### config.mk
export PLATFORM = ihp-sg13g2
export DESIGN_NAME = hazard_ctrl_flat
export DESIGN_NICKNAME = d
export VERILOG_FILES = /design/src/rtl/hazard_ctrl_if.sv /design/src/rtl/hazard_ctrl.sv /design/src/flat_wrapper.sv
export SDC_FILE = /design/constraint.sdc
export NUM_CORES = 1
export LEC_CHECK = 0
export ABC_AREA = 1
export ABC_CLOCK_PERIOD_IN_PS = 900
export BUFFER_PORTS_ARGS = -buffer_cell sg13g2_buf_2
export CAP_MARGIN = 20
export CORE_AREA = 20 20 83 86
export CTS_CLUSTER_SIZE = 4
export DETAILED_ROUTE_END_ITERATION = 16
export DIE_AREA = 0 0 103 106
export MAX_ROUTING_LAYER = Metal4
export PLACE_DENSITY_LB_ADDON = 0.1
export SYNTH_ARGS = -nofsm -noshare
export SYNTH_HDL_FRONTEND = slang
export SYNTH_SLANG_ARGS = --single-unit
### constraint.sdc
create_clock -name clk -period 0.9 [get_ports clk]
set_input_delay 0.18 -clock clk [delete_from_list [all_inputs] [get_ports clk]]
set_output_delay 0.18 -clock clk [all_outputs]
set_load 0.01 [all_outputs]
### src/rtl/hazard_ctrl_if.sv
// Hazard controller bundle: operand/destination addresses, pipeline stall/flush controls and
// the data-memory req/ack handshake with its sticky timeout flag.
interface hazard_ctrl_if #(
    parameter int AW = 5
);
    logic [AW-1:0] ad1d, ad2d, ad1e, ad2e, rde, rdm, rdw;
    logic          regWrtm, regWrtw, ldE, pcSrce, memReqm, memAckm;
    logic [1:0]    fwdAe, fwdBe;
    logic          stallf, stalld, stalle, stallm;
    logic          flushd, flushe, flushw;
    logic          memErr;

    modport master (
        output ad1d, ad2d, ad1e, ad2e, rde, rdm, rdw,
        output regWrtm, regWrtw, ldE, pcSrce, memReqm, memAckm,
        input  fwdAe, fwdBe, stallf, stalld, stalle, stallm,
        input  flushd, flushe, flushw, memErr
    );

    modport slave (
        input  ad1d, ad2d, ad1e, ad2e, rde, rdm, rdw,
        input  regWrtm, regWrtw, ldE, pcSrce, memReqm, memAckm,
        output fwdAe, fwdBe, stallf, stalld, stalle, stallm,
        output flushd, flushe, flushw, memErr
    );
endinterface

### src/rtl/hazard_ctrl.sv
// Hazard controller for the 5-stage in-order core: EX forwarding, load-use/branch stall and flush,
// and a RUN/MWAIT sequencer with timeout for data memory. HAZARD_PERF_EN adds saturating counters.
module hazard_ctrl #(
    parameter int AW    = 5,
    parameter int TMO_W = 8
`ifdef HAZARD_PERF_EN
    ,
    parameter int CNT_W = 32
`endif
) (
    input  logic         clk,
    input  logic         rst_n,
    hazard_ctrl_if.slave hz
`ifdef HAZARD_PERF_EN
    ,
    output logic [CNT_W-1:0] luCnt,
    output logic [CNT_W-1:0] flCnt,
    output logic [CNT_W-1:0] mwCnt
`endif
);

    typedef enum logic {RUN, MWAIT} state_t;

    // Last timer value before the watchdog fires (2**TMO_W-2); the next miss makes 2**TMO_W-1.
    localparam logic [TMO_W-1:0] TMO_LAST = {{(TMO_W-1){1'b1}}, 1'b0};

    state_t           state, state_nxt;
    logic [TMO_W-1:0] timer, timer_nxt;
    logic             err, err_nxt;
    logic             mem_wait, lu, ctl_flush, lu_stall;

    function automatic logic [1:0] fwd_sel(input logic [AW-1:0] src,
                                           input logic          wm,
                                           input logic [AW-1:0] rm,
                                           input logic          ww,
                                           input logic [AW-1:0] rw);
        logic [1:0] sel;
        sel = 2'b00;
        if (wm && rm != '0 && rm == src)
            sel = 2'b10;
        else if (ww && rw != '0 && rw == src)
            sel = 2'b01;
        return sel;
    endfunction

    always_ff @(posedge clk or negedge rst_n) begin
        if (!rst_n) begin
            state <= RUN;
            timer <= '0;
            err   <= 1'b0;
        end else begin
            state <= state_nxt;
            timer <= timer_nxt;
            err   <= err_nxt;
        end
    end

    always_comb begin
        state_nxt = state;
        timer_nxt = timer;
        err_nxt   = err;
        mem_wait  = 1'b0;
        case (state)
            RUN: begin
                if (hz.memReqm && !hz.memAckm) begin
                    state_nxt = MWAIT;
                    timer_nxt = '0;
                    mem_wait  = 1'b1;
                end
            end
            MWAIT: begin
                mem_wait = 1'b1;
                if (hz.memAckm) begin
                    state_nxt = RUN;
                end else if (timer == TMO_LAST) begin
                    state_nxt = RUN;
                    err_nxt   = 1'b1;
                    timer_nxt = timer + 1'b1;
                end else begin
                    timer_nxt = timer + 1'b1;
                end
            end
            default: state_nxt = RUN;
        endcase
    end

    // Priority: memory wait, then control flush, then load-use.
    always_comb begin
        lu        = hz.ldE && (hz.rde != '0) && ((hz.rde == hz.ad1d) || (hz.rde == hz.ad2d));
        ctl_flush = !mem_wait && hz.pcSrce;
        lu_stall  = !mem_wait && !hz.pcSrce && lu;

        hz.fwdAe  = fwd_sel(hz.ad1e, hz.regWrtm, hz.rdm, hz.regWrtw, hz.rdw);
        hz.fwdBe  = fwd_sel(hz.ad2e, hz.regWrtm, hz.rdm, hz.regWrtw, hz.rdw);
        hz.stallf = mem_wait || lu_stall;
        hz.stalld = mem_wait || lu_stall;
        hz.stalle = mem_wait;
        hz.stallm = mem_wait;
        hz.flushd = ctl_flush;
        hz.flushe = ctl_flush || lu_stall;
        hz.flushw = mem_wait;
        hz.memErr = err;

        // While reset is held, bubble every register and forward nothing.
        if (!rst_n) begin
            hz.fwdAe  = 2'b00;
            hz.fwdBe  = 2'b00;
            hz.stallf = 1'b0;
            hz.stalld = 1'b0;
            hz.stalle = 1'b0;
            hz.stallm = 1'b0;
            hz.flushd = 1'b1;
            hz.flushe = 1'b1;
            hz.flushw = 1'b1;
        end
    end

`ifdef HAZARD_PERF_EN
    always_ff @(posedge clk or negedge rst_n) begin
        if (!rst_n) begin
            luCnt <= '0;
            flCnt <= '0;
            mwCnt <= '0;
        end else begin
            if (lu_stall && luCnt != '1)
                luCnt <= luCnt + 1'b1;
            if (ctl_flush && flCnt != '1)
                flCnt <= flCnt + 1'b1;
            if (mem_wait && mwCnt != '1)
                mwCnt <= mwCnt + 1'b1;
        end
    end
`endif

endmodule

### src/flat_wrapper.sv
// flat-port wrapper written by rule: the top's interface ports become plain ports
module hazard_ctrl_flat 
#(
    parameter int AW    = 5,
    parameter int TMO_W = 8

)
  (clk, rst_n, hz_ad1d, hz_ad2d, hz_ad1e, hz_ad2e, hz_rde, hz_rdm, hz_rdw, hz_regWrtm, hz_regWrtw, hz_ldE, hz_pcSrce, hz_memReqm, hz_memAckm, hz_fwdAe, hz_fwdBe, hz_stallf, hz_stalld, hz_stalle, hz_stallm, hz_flushd, hz_flushe, hz_flushw, hz_memErr);
  hazard_ctrl_if #(.AW(AW)) hz_i ();
  input  logic clk;
  input  logic rst_n;
  input wire logic [$bits(hz_i.ad1d)-1:0] hz_ad1d;
  input wire logic [$bits(hz_i.ad2d)-1:0] hz_ad2d;
  input wire logic [$bits(hz_i.ad1e)-1:0] hz_ad1e;
  input wire logic [$bits(hz_i.ad2e)-1:0] hz_ad2e;
  input wire logic [$bits(hz_i.rde)-1:0] hz_rde;
  input wire logic [$bits(hz_i.rdm)-1:0] hz_rdm;
  input wire logic [$bits(hz_i.rdw)-1:0] hz_rdw;
  input wire logic [$bits(hz_i.regWrtm)-1:0] hz_regWrtm;
  input wire logic [$bits(hz_i.regWrtw)-1:0] hz_regWrtw;
  input wire logic [$bits(hz_i.ldE)-1:0] hz_ldE;
  input wire logic [$bits(hz_i.pcSrce)-1:0] hz_pcSrce;
  input wire logic [$bits(hz_i.memReqm)-1:0] hz_memReqm;
  input wire logic [$bits(hz_i.memAckm)-1:0] hz_memAckm;
  output wire logic [$bits(hz_i.fwdAe)-1:0] hz_fwdAe;
  output wire logic [$bits(hz_i.fwdBe)-1:0] hz_fwdBe;
  output wire logic [$bits(hz_i.stallf)-1:0] hz_stallf;
  output wire logic [$bits(hz_i.stalld)-1:0] hz_stalld;
  output wire logic [$bits(hz_i.stalle)-1:0] hz_stalle;
  output wire logic [$bits(hz_i.stallm)-1:0] hz_stallm;
  output wire logic [$bits(hz_i.flushd)-1:0] hz_flushd;
  output wire logic [$bits(hz_i.flushe)-1:0] hz_flushe;
  output wire logic [$bits(hz_i.flushw)-1:0] hz_flushw;
  output wire logic [$bits(hz_i.memErr)-1:0] hz_memErr;
  assign hz_i.ad1d = hz_ad1d;
  assign hz_i.ad2d = hz_ad2d;
  assign hz_i.ad1e = hz_ad1e;
  assign hz_i.ad2e = hz_ad2e;
  assign hz_i.rde = hz_rde;
  assign hz_i.rdm = hz_rdm;
  assign hz_i.rdw = hz_rdw;
  assign hz_i.regWrtm = hz_regWrtm;
  assign hz_i.regWrtw = hz_regWrtw;
  assign hz_i.ldE = hz_ldE;
  assign hz_i.pcSrce = hz_pcSrce;
  assign hz_i.memReqm = hz_memReqm;
  assign hz_i.memAckm = hz_memAckm;
  assign hz_fwdAe = hz_i.fwdAe;
  assign hz_fwdBe = hz_i.fwdBe;
  assign hz_stallf = hz_i.stallf;
  assign hz_stalld = hz_i.stalld;
  assign hz_stalle = hz_i.stalle;
  assign hz_stallm = hz_i.stallm;
  assign hz_flushd = hz_i.flushd;
  assign hz_flushe = hz_i.flushe;
  assign hz_flushw = hz_i.flushw;
  assign hz_memErr = hz_i.memErr;
  hazard_ctrl #(.AW(AW), .TMO_W(TMO_W)) u_core (.clk(clk), .rst_n(rst_n), .hz(hz_i));
endmodule
==> parameters.txt, run 1 <==
Parameter                              Value

Status
  Result of the run ... finished with violations
  Failing checks ... negative setup slack

Die
  Initial cell density of the core ... 45.0%
  Num rows ... 16
  I/O pin count ... 55
  Std-Cell Core Area ... 3770 sq um
  Die X ... 103 um
  Area enclosed by the die boundary ... 10,900 sq um
  Die height ... 106 um
  Number of well taps ... 0

CTS
  Number of buffers created by CTS ... 3
  TritonCTS sink count ... 10
  Maximum root-to-sink buffer count ... 2
  Number of hold-repair buffers added at the cts stage ... 0
  Clock transition time at the flip-flop clock pins of the worst setup and hold paths ... 0.05 ns
  Later-pin clock latency in the skew report ... 0.15 ns
  Count of H-tree levels built during CTS ... 1
  Clock tree from TritonCTS ... done
  Clock Tree Root ... sg13g2_buf_2

Synth
  Number of library cell types mapped by synthesis ... 20
  Syn Nets ... 179
  Warnings from Yosys ... 1
  Register area share after synthesis ... 28.9%
  Cell count after synthesis ... 136
  Synthesis-stage register bit count ... 10
  Mapped cell area ... 1700 sq um
  Syn avg cell area ... 12.5 sq um

STA
  Tightest Pin Transition ... 0.181 ns
  Aggregate negative setup slack ... -1.42 ns
  Max-slew violation count ... 0
  Fin. Hold Viols ... 0
  Setup repair after global routing missed its margin ... true
  Time the worst path needs with I/O delays and setup ... 1.07 ns
  Fmax achieved ... 932 MHz
  Relative slew slack ... 92.8%
  Skew final ... 0.000925 ns
  Setup-violating endpoint count in the final report ... 16
  Final cycle utilization of the critical path ... 119%
  Max-fanout violation count ... 0
  Smallest setup slack after layout ... -0.173 ns

Power and ir drop
  Comb pwr share ... 38.2%
  Power density relative to cell area ... 482 nW/um^2
  Fraction of power spent switching nets ... 25.7%
  Sequential cell fraction of total power ... 51.1%
  Total Power Consumption ... 1.41 mW
  Pint ... 1.05 mW
  Max IR drop VDD ... 0.00303 V
  LEAKAGE ... 81.1 nW
  Switching power of the nets ... 0.364 mW
  Clock network fraction of design power ... 10.7%

Critical path
  Startpoint class of the critical path ... primary input
  Cell with the largest stage delay on the worst path ... sg13g2_nand3_1
  Cell type with the highest occurrence count on the critical path ... sg13g2_nand2_1
  Data required time of the worst path ... 0.72 ns
  CP Cell Sequence ... buf_2 > xnor2_1 > nand2_1 > nor2_1 > nand2_1 > nand2_1 > nand3_1 > nand2_2 > buf_2
  Maximum single-stage delay on the critical path ... 0.10 ns
  Crit-path max FO ... 3
  Cell type group with the largest total delay on the critical path ... simple AND/OR/NAND/NOR gates
  Type of the setup path with the least slack ... primary input to output port
  Buffering stage count on the worst path with inverters included ... 2
  Data arrival time at the worst-slack endpoint ... 0.89 ns
  Category of the worst setup path capture point ... output port

GRT
  First-pass GRT wire length ... 8240 um
  Maximum number of pins on one net before global-route repair ... 7
  Initial antenna violation count ... 0
  Number of global-route vias before repair ... 1,307
  Remaining Overflow, GRT ... 0
  Overall Global Routing Usage ... 9.68%

Detailed routing
  DR WL/cell ... 26.2 um
  Routed via count ... 1,260
  ANT nets after route ... 0
  Total Wirelength ... 5760 um
  DRC Markers ... 0
  First-pass detailed-route iteration total ... 4
  Initial drt markers ... 95
  Via density per instance ... 5.73

Place
  Instance area at placement ... 2350 sq um
  Placed wire-length estimate ... 4320 um
  Routability-driven placement congestion ratio ... 0.796
  Inst Count DP ... 213
  Input/output buffers ... 54

Hold path
  Hold Path Class ... flop to flop

Final layout
  Area added between synthesis and finish ... 73.0%
  Count of non-filler cells in the finished layout ... 220
  Utilization after layout ... 77.8%
  NumNets Final ... 265
  Fraction of layout cells with a size suffix above 1 ... 44.5%
  Final design area excluding fillers ... 2940 sq um
  Count of antenna diodes in the layout ... 0

Run
  Max capacitance violation total ... 0
-- layout by cell type, fill, tap and decap left out --
cell             Yosys  layout
sg13g2_and2_2        1       2
sg13g2_buf_1         2      23
sg13g2_inv_4         1       2
sg13g2_nand4_1       1       1
sg13g2_nor2b_1       1       1
sg13g2_a21oi_1       8       2
sg13g2_a21oi_2       0       6
sg13g2_xnor2_1      19      19
sg13g2_inv_1        11       9
sg13g2_nand2_2       1       7
sg13g2_buf_8         0      12
sg13g2_nand3_1       9       9
sg13g2_and2_1        3       2
sg13g2_inv_2         0       1
sg13g2_xor2_1       10      10
sg13g2_nor2_2        0       4
sg13g2_buf_16        0       5
sg13g2_nor3_1       12       1
sg13g2_dfrbpq_1     10       9
sg13g2_nor3_2        1      12
sg13g2_nand2b_1      3       3
sg13g2_nand2_1      21      15
sg13g2_buf_2         0      46
sg13g2_nor2_1       16      12
sg13g2_o21ai_1       5       5
sg13g2_dfrbpq_2      0       1
sg13g2_a22oi_1       1       1
-- timing repair --
action | in CTS | in global routing
setup endpoints to repair | 10 | 18
pin swaps | 18 | 24
gates resized for setup | 25 | 35
hold endpoints to repair | 0 | 0
setup buffers | 1 | 3
-- state kept, by name, summed over array words and instances (netlist names) --
register,count
u_core.hz.memErr,1
u_core.state,1
u_core.timer,8
-- layer usage --
| metal | global-route usage (%) | routed length [um] |
|---|---|---|
| Metal2 | 19.1 | 3270 |
| Metal3 | 9.71 | 2180 |
| Metal4 | 0.184 | 305 |
| Metal5 | - | 0 |
-- final timing paths --
path                                  start               end  slack, ns  cells after the start
hold / removal             u_core.hz.memErr  u_core.hz.memErr       0.29                      1
min in group asynchronous             rst_n  u_core.hz.memErr       0.53                      3
setup reg to reg               u_core.state   u_core.timer[7]      -0.14                      8
setup / recovery                  hz_rde[0]         hz_stalld      -0.17                      9
max in group asynchronous             rst_n   u_core.timer[4]       0.27                      3
hold reg to reg            u_core.hz.memErr  u_core.hz.memErr       0.29                      1
-- cell usage after synthesis --
library cell / n / area, sq um
sg13g2_nand4_1: 1 / 10.9
sg13g2_xnor2_1: 19 / 276
sg13g2_nand2_1: 21 / 152
sg13g2_nand2b_1: 3 / 27.2
sg13g2_a21oi_1: 8 / 72.6
sg13g2_nor3_2: 1 / 16.3
sg13g2_nor3_1: 12 / 109
sg13g2_inv_4: 1 / 10.9
sg13g2_and2_1: 3 / 27.2
sg13g2_nor2_1: 16 / 116
sg13g2_xor2_1: 10 / 145
sg13g2_nand3_1: 9 / 81.6
sg13g2_and2_2: 1 / 10.9
sg13g2_inv_1: 11 / 59.9
sg13g2_a22oi_1: 1 / 10.8
sg13g2_nor2b_1: 1 / 9.07
sg13g2_o21ai_1: 5 / 45.4
sg13g2_nand2_2: 1 / 10.9
sg13g2_buf_1: 2 / 14.5
sg13g2_dfrbpq_1: 10 / 490
-- cell families (layout without fill, tap and decap cells) --
group	after synthesis	count (layout)	share of synthesized area (%)
AOI/OAI and AO/OA	14	14	7.59
xor gates and xnor gates	29	29	24.8
buffers and inverters	14	98	5.03
DFF	10	10	28.9
and+or+nand+nor	69	69	33.7
-- cell type report --
cell class                 count  area, sq um
inverter                      12         78.0
multi-input combinational    112         1270
fill                         165          838
timing repair buffer          83         1070
clock buffer                   3         27.2
sequential                    10          492
-- power groups by stage --
stage                     combinational [mW]  sequential, mW  clock, mW
final                                  0.540           0.723      0.152
after global routing                   0.571           0.726      0.169
after CTS                              0.444           0.722      0.154
after detailed placement               0.380           0.732          0
after global placement                 0.360           0.730          0
after floorplan                        0.168           0.735          0
-- through the flow --
step                      setup WS, ns  hold slack, ns
final                           -0.173           0.290
after global routing            -0.237           0.301
after floorplan               0.000354           0.272
after detailed placement        -0.126           0.275
after CTS                       -0.138           0.290
after global placement         -0.0762           0.274
Note: power is estimated with default switching activity, not from simulation.
==> run 2: changes to the inputs <==
- ABC_CLOCK_PERIOD_IN_PS: 900 -> 1150
- CTS_CLUSTER_SIZE: 4 -> 7
- clock period: 0.9 -> 1.15 ns (I/O delays scaled with it)
==> run 2 against run 1 <==
Compared with the run above: the flow now finishes without violations; largest cell class unchanged; global-route usage decreased by 2.0 points; sequential cell count is the same; power shrank 32%; count of clock-buffer cells in the layout did not move; clock skew rose by 0.0046 ns; non-clock buffer count decreased by 25; wire length decreased by 24%; utilization decreased by 18 points; critical path type unchanged; highest routed layer unchanged; via count decreased by 17%; combinational power fell by 53%.
==> parameters.txt, run 2 (same netlist as run 1, synthesis figures left out) <==
Parameter                              Value

CTS
  TritonCTS sink count ... 10
  Number of hold-repair buffers added at the cts stage ... 0
  Clock tree from TritonCTS ... done
  Clock Tree Root ... sg13g2_buf_2
  Number of buffers created by CTS ... 3
  Clock transition time at the flip-flop clock pins of the worst setup and hold paths ... 0.05 ns
  Maximum root-to-sink buffer count ... 2
  Count of H-tree levels built during CTS ... 1
  Later-pin clock latency in the skew report ... 0.16 ns

Final layout
  Leading cell types in the layout, fill and taps excluded ... 57 x sg13g2_buf_2, 19 x sg13g2_xnor2_1, 19 x sg13g2_nand2_1, 15 x sg13g2_nor2_1, 11 x sg13g2_inv_1
  Count of fill cells added during filler insertion ... 213
  NumNets Final ... 240
  Most common library cell in the layout ignoring fill and taps ... sg13g2_buf_2
  Area added between synthesis and finish ... 33.6%
  Count of non-filler cells in the finished layout ... 195
  Number of flip-flops under the largest register name ... 8
  Final design area excluding fillers ... 2270 sq um
  Count of antenna diodes in the layout ... 0
  Fraction of layout cells with a size suffix above 1 ... 35.4%
  Register name with the most flops ... u_core.timer
  Utilization after layout ... 60.0%

Detailed routing
  ANT nets after route ... 0
  Via density per instance ... 5.35
  Total Wirelength ... 4370 um
  DR WL/cell ... 22.4 um
  Initial drt markers ... 93
  DRC Markers ... 0
  Routed via count ... 1,043
  First-pass detailed-route iteration total ... 4

Critical path
  Category of the worst setup path capture point ... output port
  Type of the setup path with the least slack ... primary input to output port
  Data required time of the worst path ... 0.92 ns
  Crit-path max FO ... 3
  Startpoint of the most critical register-to-register path ... u_core.state
  Worst-case reg-to-reg path depth ... 7
  Data arrival time at the worst-slack endpoint ... 0.87 ns
  Reg2Reg Capture Point ... u_core.timer[3]
  Startpoint class of the critical path ... primary input
  Reg-to-reg slack, setup ... 0.20 ns

Hold path
  Hold Path Class ... flop to flop
  Worst Min Path Start ... u_core.hz.memErr
  Cell count of the worst hold path ... 1
  Hold endpoint ... u_core.hz.memErr

Die
  Number of well taps ... 0
  I/O pin count ... 55
  Num rows ... 16
  Std-Cell Core Area ... 3770 sq um
  Area enclosed by the die boundary ... 10,900 sq um
  Die X ... 103 um
  Initial cell density of the core ... 45.0%
  Die height ... 106 um

GRT
  Remaining Overflow, GRT ... 0
  Number of global-route vias before repair ... 1,087
  Maximum number of pins on one net before global-route repair ... 8
  Overall Global Routing Usage ... 7.70%
  Initial antenna violation count ... 0
  First-pass GRT wire length ... 6550 um

STA
  Skew final ... 0.00549 ns
  Tightest Pin Transition ... 0.184 ns
  Fin. Hold Viols ... 0
  Max-fanout violation count ... 0
  Relative slew slack ... 92.6%
  Final cycle utilization of the critical path ... 95.6%
  Setup repair after global routing missed its margin ... true
  Fmax achieved ... 910 MHz
  Smallest setup slack after layout ... 0.0507 ns
  Max-slew violation count ... 0
  Setup-violating endpoint count in the final report ... 0
  Aggregate negative setup slack ... 0 ns
  Time the worst path needs with I/O delays and setup ... 1.10 ns

Place
  Instance area at placement ... 2190 sq um
  Placed wire-length estimate ... 3730 um
  Placement Setup Slack ... 0.0516 ns
  Routability-driven placement congestion ratio ... 0.783
  Input/output buffers ... 54
  Inst Count DP ... 190

Status
  Result of the run ... finished, final reports clean

Run
  Max capacitance violation total ... 0

Power and ir drop
  Max IR drop VDD ... 0.000979 V
  Power density relative to cell area ... 421 nW/um^2
  LEAKAGE ... 106 nW
-- run 2: cell count changes in the layout (fill, tap and decap cells not counted), moves of 5 or more --
cell	before	now
sg13g2_buf_16	5	0
sg13g2_buf_8	12	0
sg13g2_buf_2	46	57
sg13g2_buf_1	23	4
sg13g2_nor3_1	1	10
sg13g2_nor3_2	12	3
-- run 2: through the flow --
step           hold WS, ns  total power [mW]
2_1_floorplan        0.272             0.707
3_3_place_gp         0.272             0.821
3_5_place_dp         0.279             0.829
4_1_cts              0.297             0.947
5_1_grt              0.308             0.997
6_report             0.292             0.955
-- run 2: critical path, stage by stage --
cell,delay (ns)
sg13g2_buf_2,0.08
sg13g2_xnor2_1,0.10
sg13g2_nand2_1,0.08
sg13g2_nor2_2,0.07
sg13g2_nand2_2,0.05
sg13g2_nand2_2,0.04
sg13g2_nand3_1,0.08
sg13g2_nand2_1,0.06
sg13g2_buf_2,0.09
-- run 2: layout make-up --
type                            count  area, sq um  area share [%]
Sequential cell                    10          492            21.7
Multi-Input combinational cell    112         1160            51.1
Timing Repair Buffer               58          519            22.9
Inverter                           12         70.8            3.12
Clock buffer                        3         27.2            1.20
-- run 2: how the worst max path moves through the flow --
stage                  from        end  slack [ns]  depth (start not counted)
3_5_place_dp     hz_memAckm  hz_stalld        0.05                          8
6_report          hz_rde[0]  hz_stalld        0.05                          9
3_3_place_gp     hz_memAckm  hz_stalld        0.07                          8
4_1_cts        u_core.state  hz_stalld        0.02                          6
5_1_grt           hz_rde[0]  hz_stalld       -0.04                          9
2_1_floorplan    hz_memAckm  hz_stallf        0.15                          7
-- run 2: timing repair --
| action | CTS | global route |
|---|---|---|
| setup buffers | 0 | 2 |
| pin swaps | 0 | 8 |
| endpoints found under the setup margin | 2 | 5 |
| gates resized for setup | 1 | 7 |
-- run 2: metal layers --
metal / vias up / global-route usage (%) / wire, um / part of all wire (%)
Metal2: 454 / 14.4 / 2360 / 54
Metal5: - / - / 0 / 0
Metal1: 562 / - / - / -
Metal3: 27 / 8.39 / 1870 / 43
Metal4: 0 / 0 / 140 / 3.2
-- run 2: power breakdown --
part,total (mW),switching [mW],internal [mW]
logic,0.255,0.132,0.123
registers,0.579,0.0314,0.548
clock network,0.121,0.0694,0.0518
==> run 3: changes to the inputs <==
- CTS_BUF_LIST: unset -> sg13g2_buf_16
- RECOVER_POWER: unset -> 50
==> run 3 against run 2 <==
Compared with the run above: clock skew shrank 0.0050 ns; combinational power hardly changed; sequential cell count stayed put; critical path type unchanged; largest cell class unchanged.
==> parameters.txt, run 3 (same netlist as run 1, synthesis figures left out) <==
Parameter                              Value

Die
  I/O pin count ... 55
  Area enclosed by the die boundary ... 10,900 sq um
  Die X ... 103 um
  Initial cell density of the core ... 45.0%
  Num rows ... 16
  Die height ... 106 um
  Std-Cell Core Area ... 3770 sq um
  Number of well taps ... 0

CTS
  Clock Tree Root ... sg13g2_buf_16
  Clock tree from TritonCTS ... done
  Later-pin clock latency in the skew report ... 0.12 ns
  Number of hold-repair buffers added at the cts stage ... 0
  TritonCTS sink count ... 10
  Post-cts repair resize count ... 0
  Number of buffers created by CTS ... 3
  Buffer count from post-CTS setup fixing ... 0
  Count of H-tree levels built during CTS ... 1
  Maximum root-to-sink buffer count ... 2
  Clock transition time at the flip-flop clock pins of the worst setup and hold paths ... 0.02 ns

GRT
  Overall Global Routing Usage ... 7.73%
  Initial antenna violation count ... 0
  Remaining Overflow, GRT ... 0
  First-pass GRT wire length ... 6570 um
  Number of global-route vias before repair ... 1,088
  Maximum number of pins on one net before global-route repair ... 8

Place
  Placement Setup Slack ... 0.0516 ns
  Routability-driven placement congestion ratio ... 0.783
  Inst Count DP ... 190
  Input/output buffers ... 54
  Placed wire-length estimate ... 3730 um
  Instance area at placement ... 2190 sq um

Critical path
  CP Cell Sequence ... buf_2 > xnor2_1 > nand2_1 > nor2_2 > nand2_2 > nand2_2 > nand3_1 > nand2_1 > buf_2
  Data required time of the worst path ... 0.92 ns
  Startpoint class of the critical path ... primary input
  Category of the worst setup path capture point ... output port
  Maximum single-stage delay on the critical path ... 0.09 ns
  Critical path origin ... hz_rde[2]
  Cell with the largest stage delay on the worst path ... sg13g2_xnor2_1
  Type of the setup path with the least slack ... primary input to output port
  Data arrival time at the worst-slack endpoint ... 0.86 ns
  Crit-path max FO ... 3
  Startpoint of the most critical register-to-register path ... u_core.timer[1]

Final layout
  Leading cell types in the layout, fill and taps excluded ... 51 x sg13g2_buf_2, 19 x sg13g2_xnor2_1, 19 x sg13g2_nand2_1, 15 x sg13g2_nor2_1, 11 x sg13g2_inv_1
  Count of non-filler cells in the finished layout ... 193
  Area added between synthesis and finish ... 40.7%
  Number of flip-flops under the largest register name ... 8
  Final design area excluding fillers ... 2390 sq um
  NumNets Final ... 238
  Register name with the most flops ... u_core.timer
  Count of fill cells added during filler insertion ... 204
  Fraction of layout cells with a size suffix above 1 ... 35.2%
  Count of antenna diodes in the layout ... 0
  Most common library cell in the layout ignoring fill and taps ... sg13g2_buf_2
  Utilization after layout ... 63.3%

Detailed routing
  DR WL Metal3 ... 1820 um
  Via density per instance ... 5.19
  ANT nets after route ... 0
  Total Wirelength ... 4360 um
  First-pass detailed-route iteration total ... 4
  Initial drt markers ... 60
  Routed via count ... 1,002
  DR WL/cell ... 22.6 um
  DRC Markers ... 0
  Metal4 wire length ... 79 um
  Metal2 layer wirelength in the final routing ... 2450 um

Power and ir drop
  Power density relative to cell area ... 555 nW/um^2
  Max IR drop VDD ... 0.000899 V
  LEAKAGE ... 103 nW
  Total Power Consumption ... 1.33 mW

STA
  Hold slack ... 0.280 ns
  Tightest Pin Transition ... 0.188 ns
  Time the worst path needs with I/O delays and setup ... 1.09 ns
  Smallest setup slack after layout ... 0.0627 ns
  Max-fanout violation count ... 0
  Final cycle utilization of the critical path ... 94.5%
  Relative slew slack ... 92.5%
  Fin. Hold Viols ... 0
  Skew final ... 0.000462 ns
  Fmax achieved ... 920 MHz
  Setup-violating endpoint count in the final report ... 0
  Max-slew violation count ... 0
  Setup repair after global routing missed its margin ... true
  Aggregate negative setup slack ... 0 ns

Status
  Result of the run ... finished, final reports clean

Hold path
  Hold Path Class ... flop to flop
  Worst Min Path Start ... u_core.hz.memErr

Run
  Max capacitance violation total ... 0
-- run 3: cell types whose count changed in the layout (fill, tap and decap cells not counted), sizes merged --
cell  change
buf       -2
-- run 3: path summary, 6_finish.rpt --
| check | endpoint | depth (start not counted) | slack (ns) |
|---|---|---|---|
| worst max-delay path | hz_stalld | 9 | 0.06 |
| worst min-delay path | u_core.hz.memErr | 1 | 0.28 |
| worst max register to register | u_core.timer[7] | 5 | 0.22 |
| worst min register to register | u_core.hz.memErr | 1 | 0.28 |
| max in group asynchronous | u_core.hz.memErr | 3 | 0.39 |
| min in group asynchronous | u_core.state | 2 | 0.51 |
-- run 3: power by group --
| group | switching [mW] | internal (mW) | total (mW) |
|---|---|---|---|
| Clock | 0.106 | 0.379 | 0.485 |
| Sequential | 0.0322 | 0.552 | 0.584 |
| Combinational | 0.130 | 0.126 | 0.256 |
-- run 3: cell type report --
cell class | instances | area, sq um | share of cell area [%]
multi-input cells | 112 | 1160 | 48.5
inverters | 12 | 70.8 | 2.96
repair buffers | 56 | 532 | 22.3
flip-flops and latches | 10 | 492 | 20.6
clock buffers | 3 | 136 | 5.70
-- run 3: critical path, delay by kind of cell --
kind / cells / cell delay, ns
xor gates and xnor gates: 1 / 0.09
and+or+nand+nor: 6 / 0.37
buffers and inverters: 2 / 0.16
-- run 3: routing by layer --
layer	up-vias	share of wire, %	track usage, %
Metal1	558	-	-
Metal2	428	56	14.5
Metal3	16	42	8.39
Metal4	0	1.8	0
Metal5	-	0	-
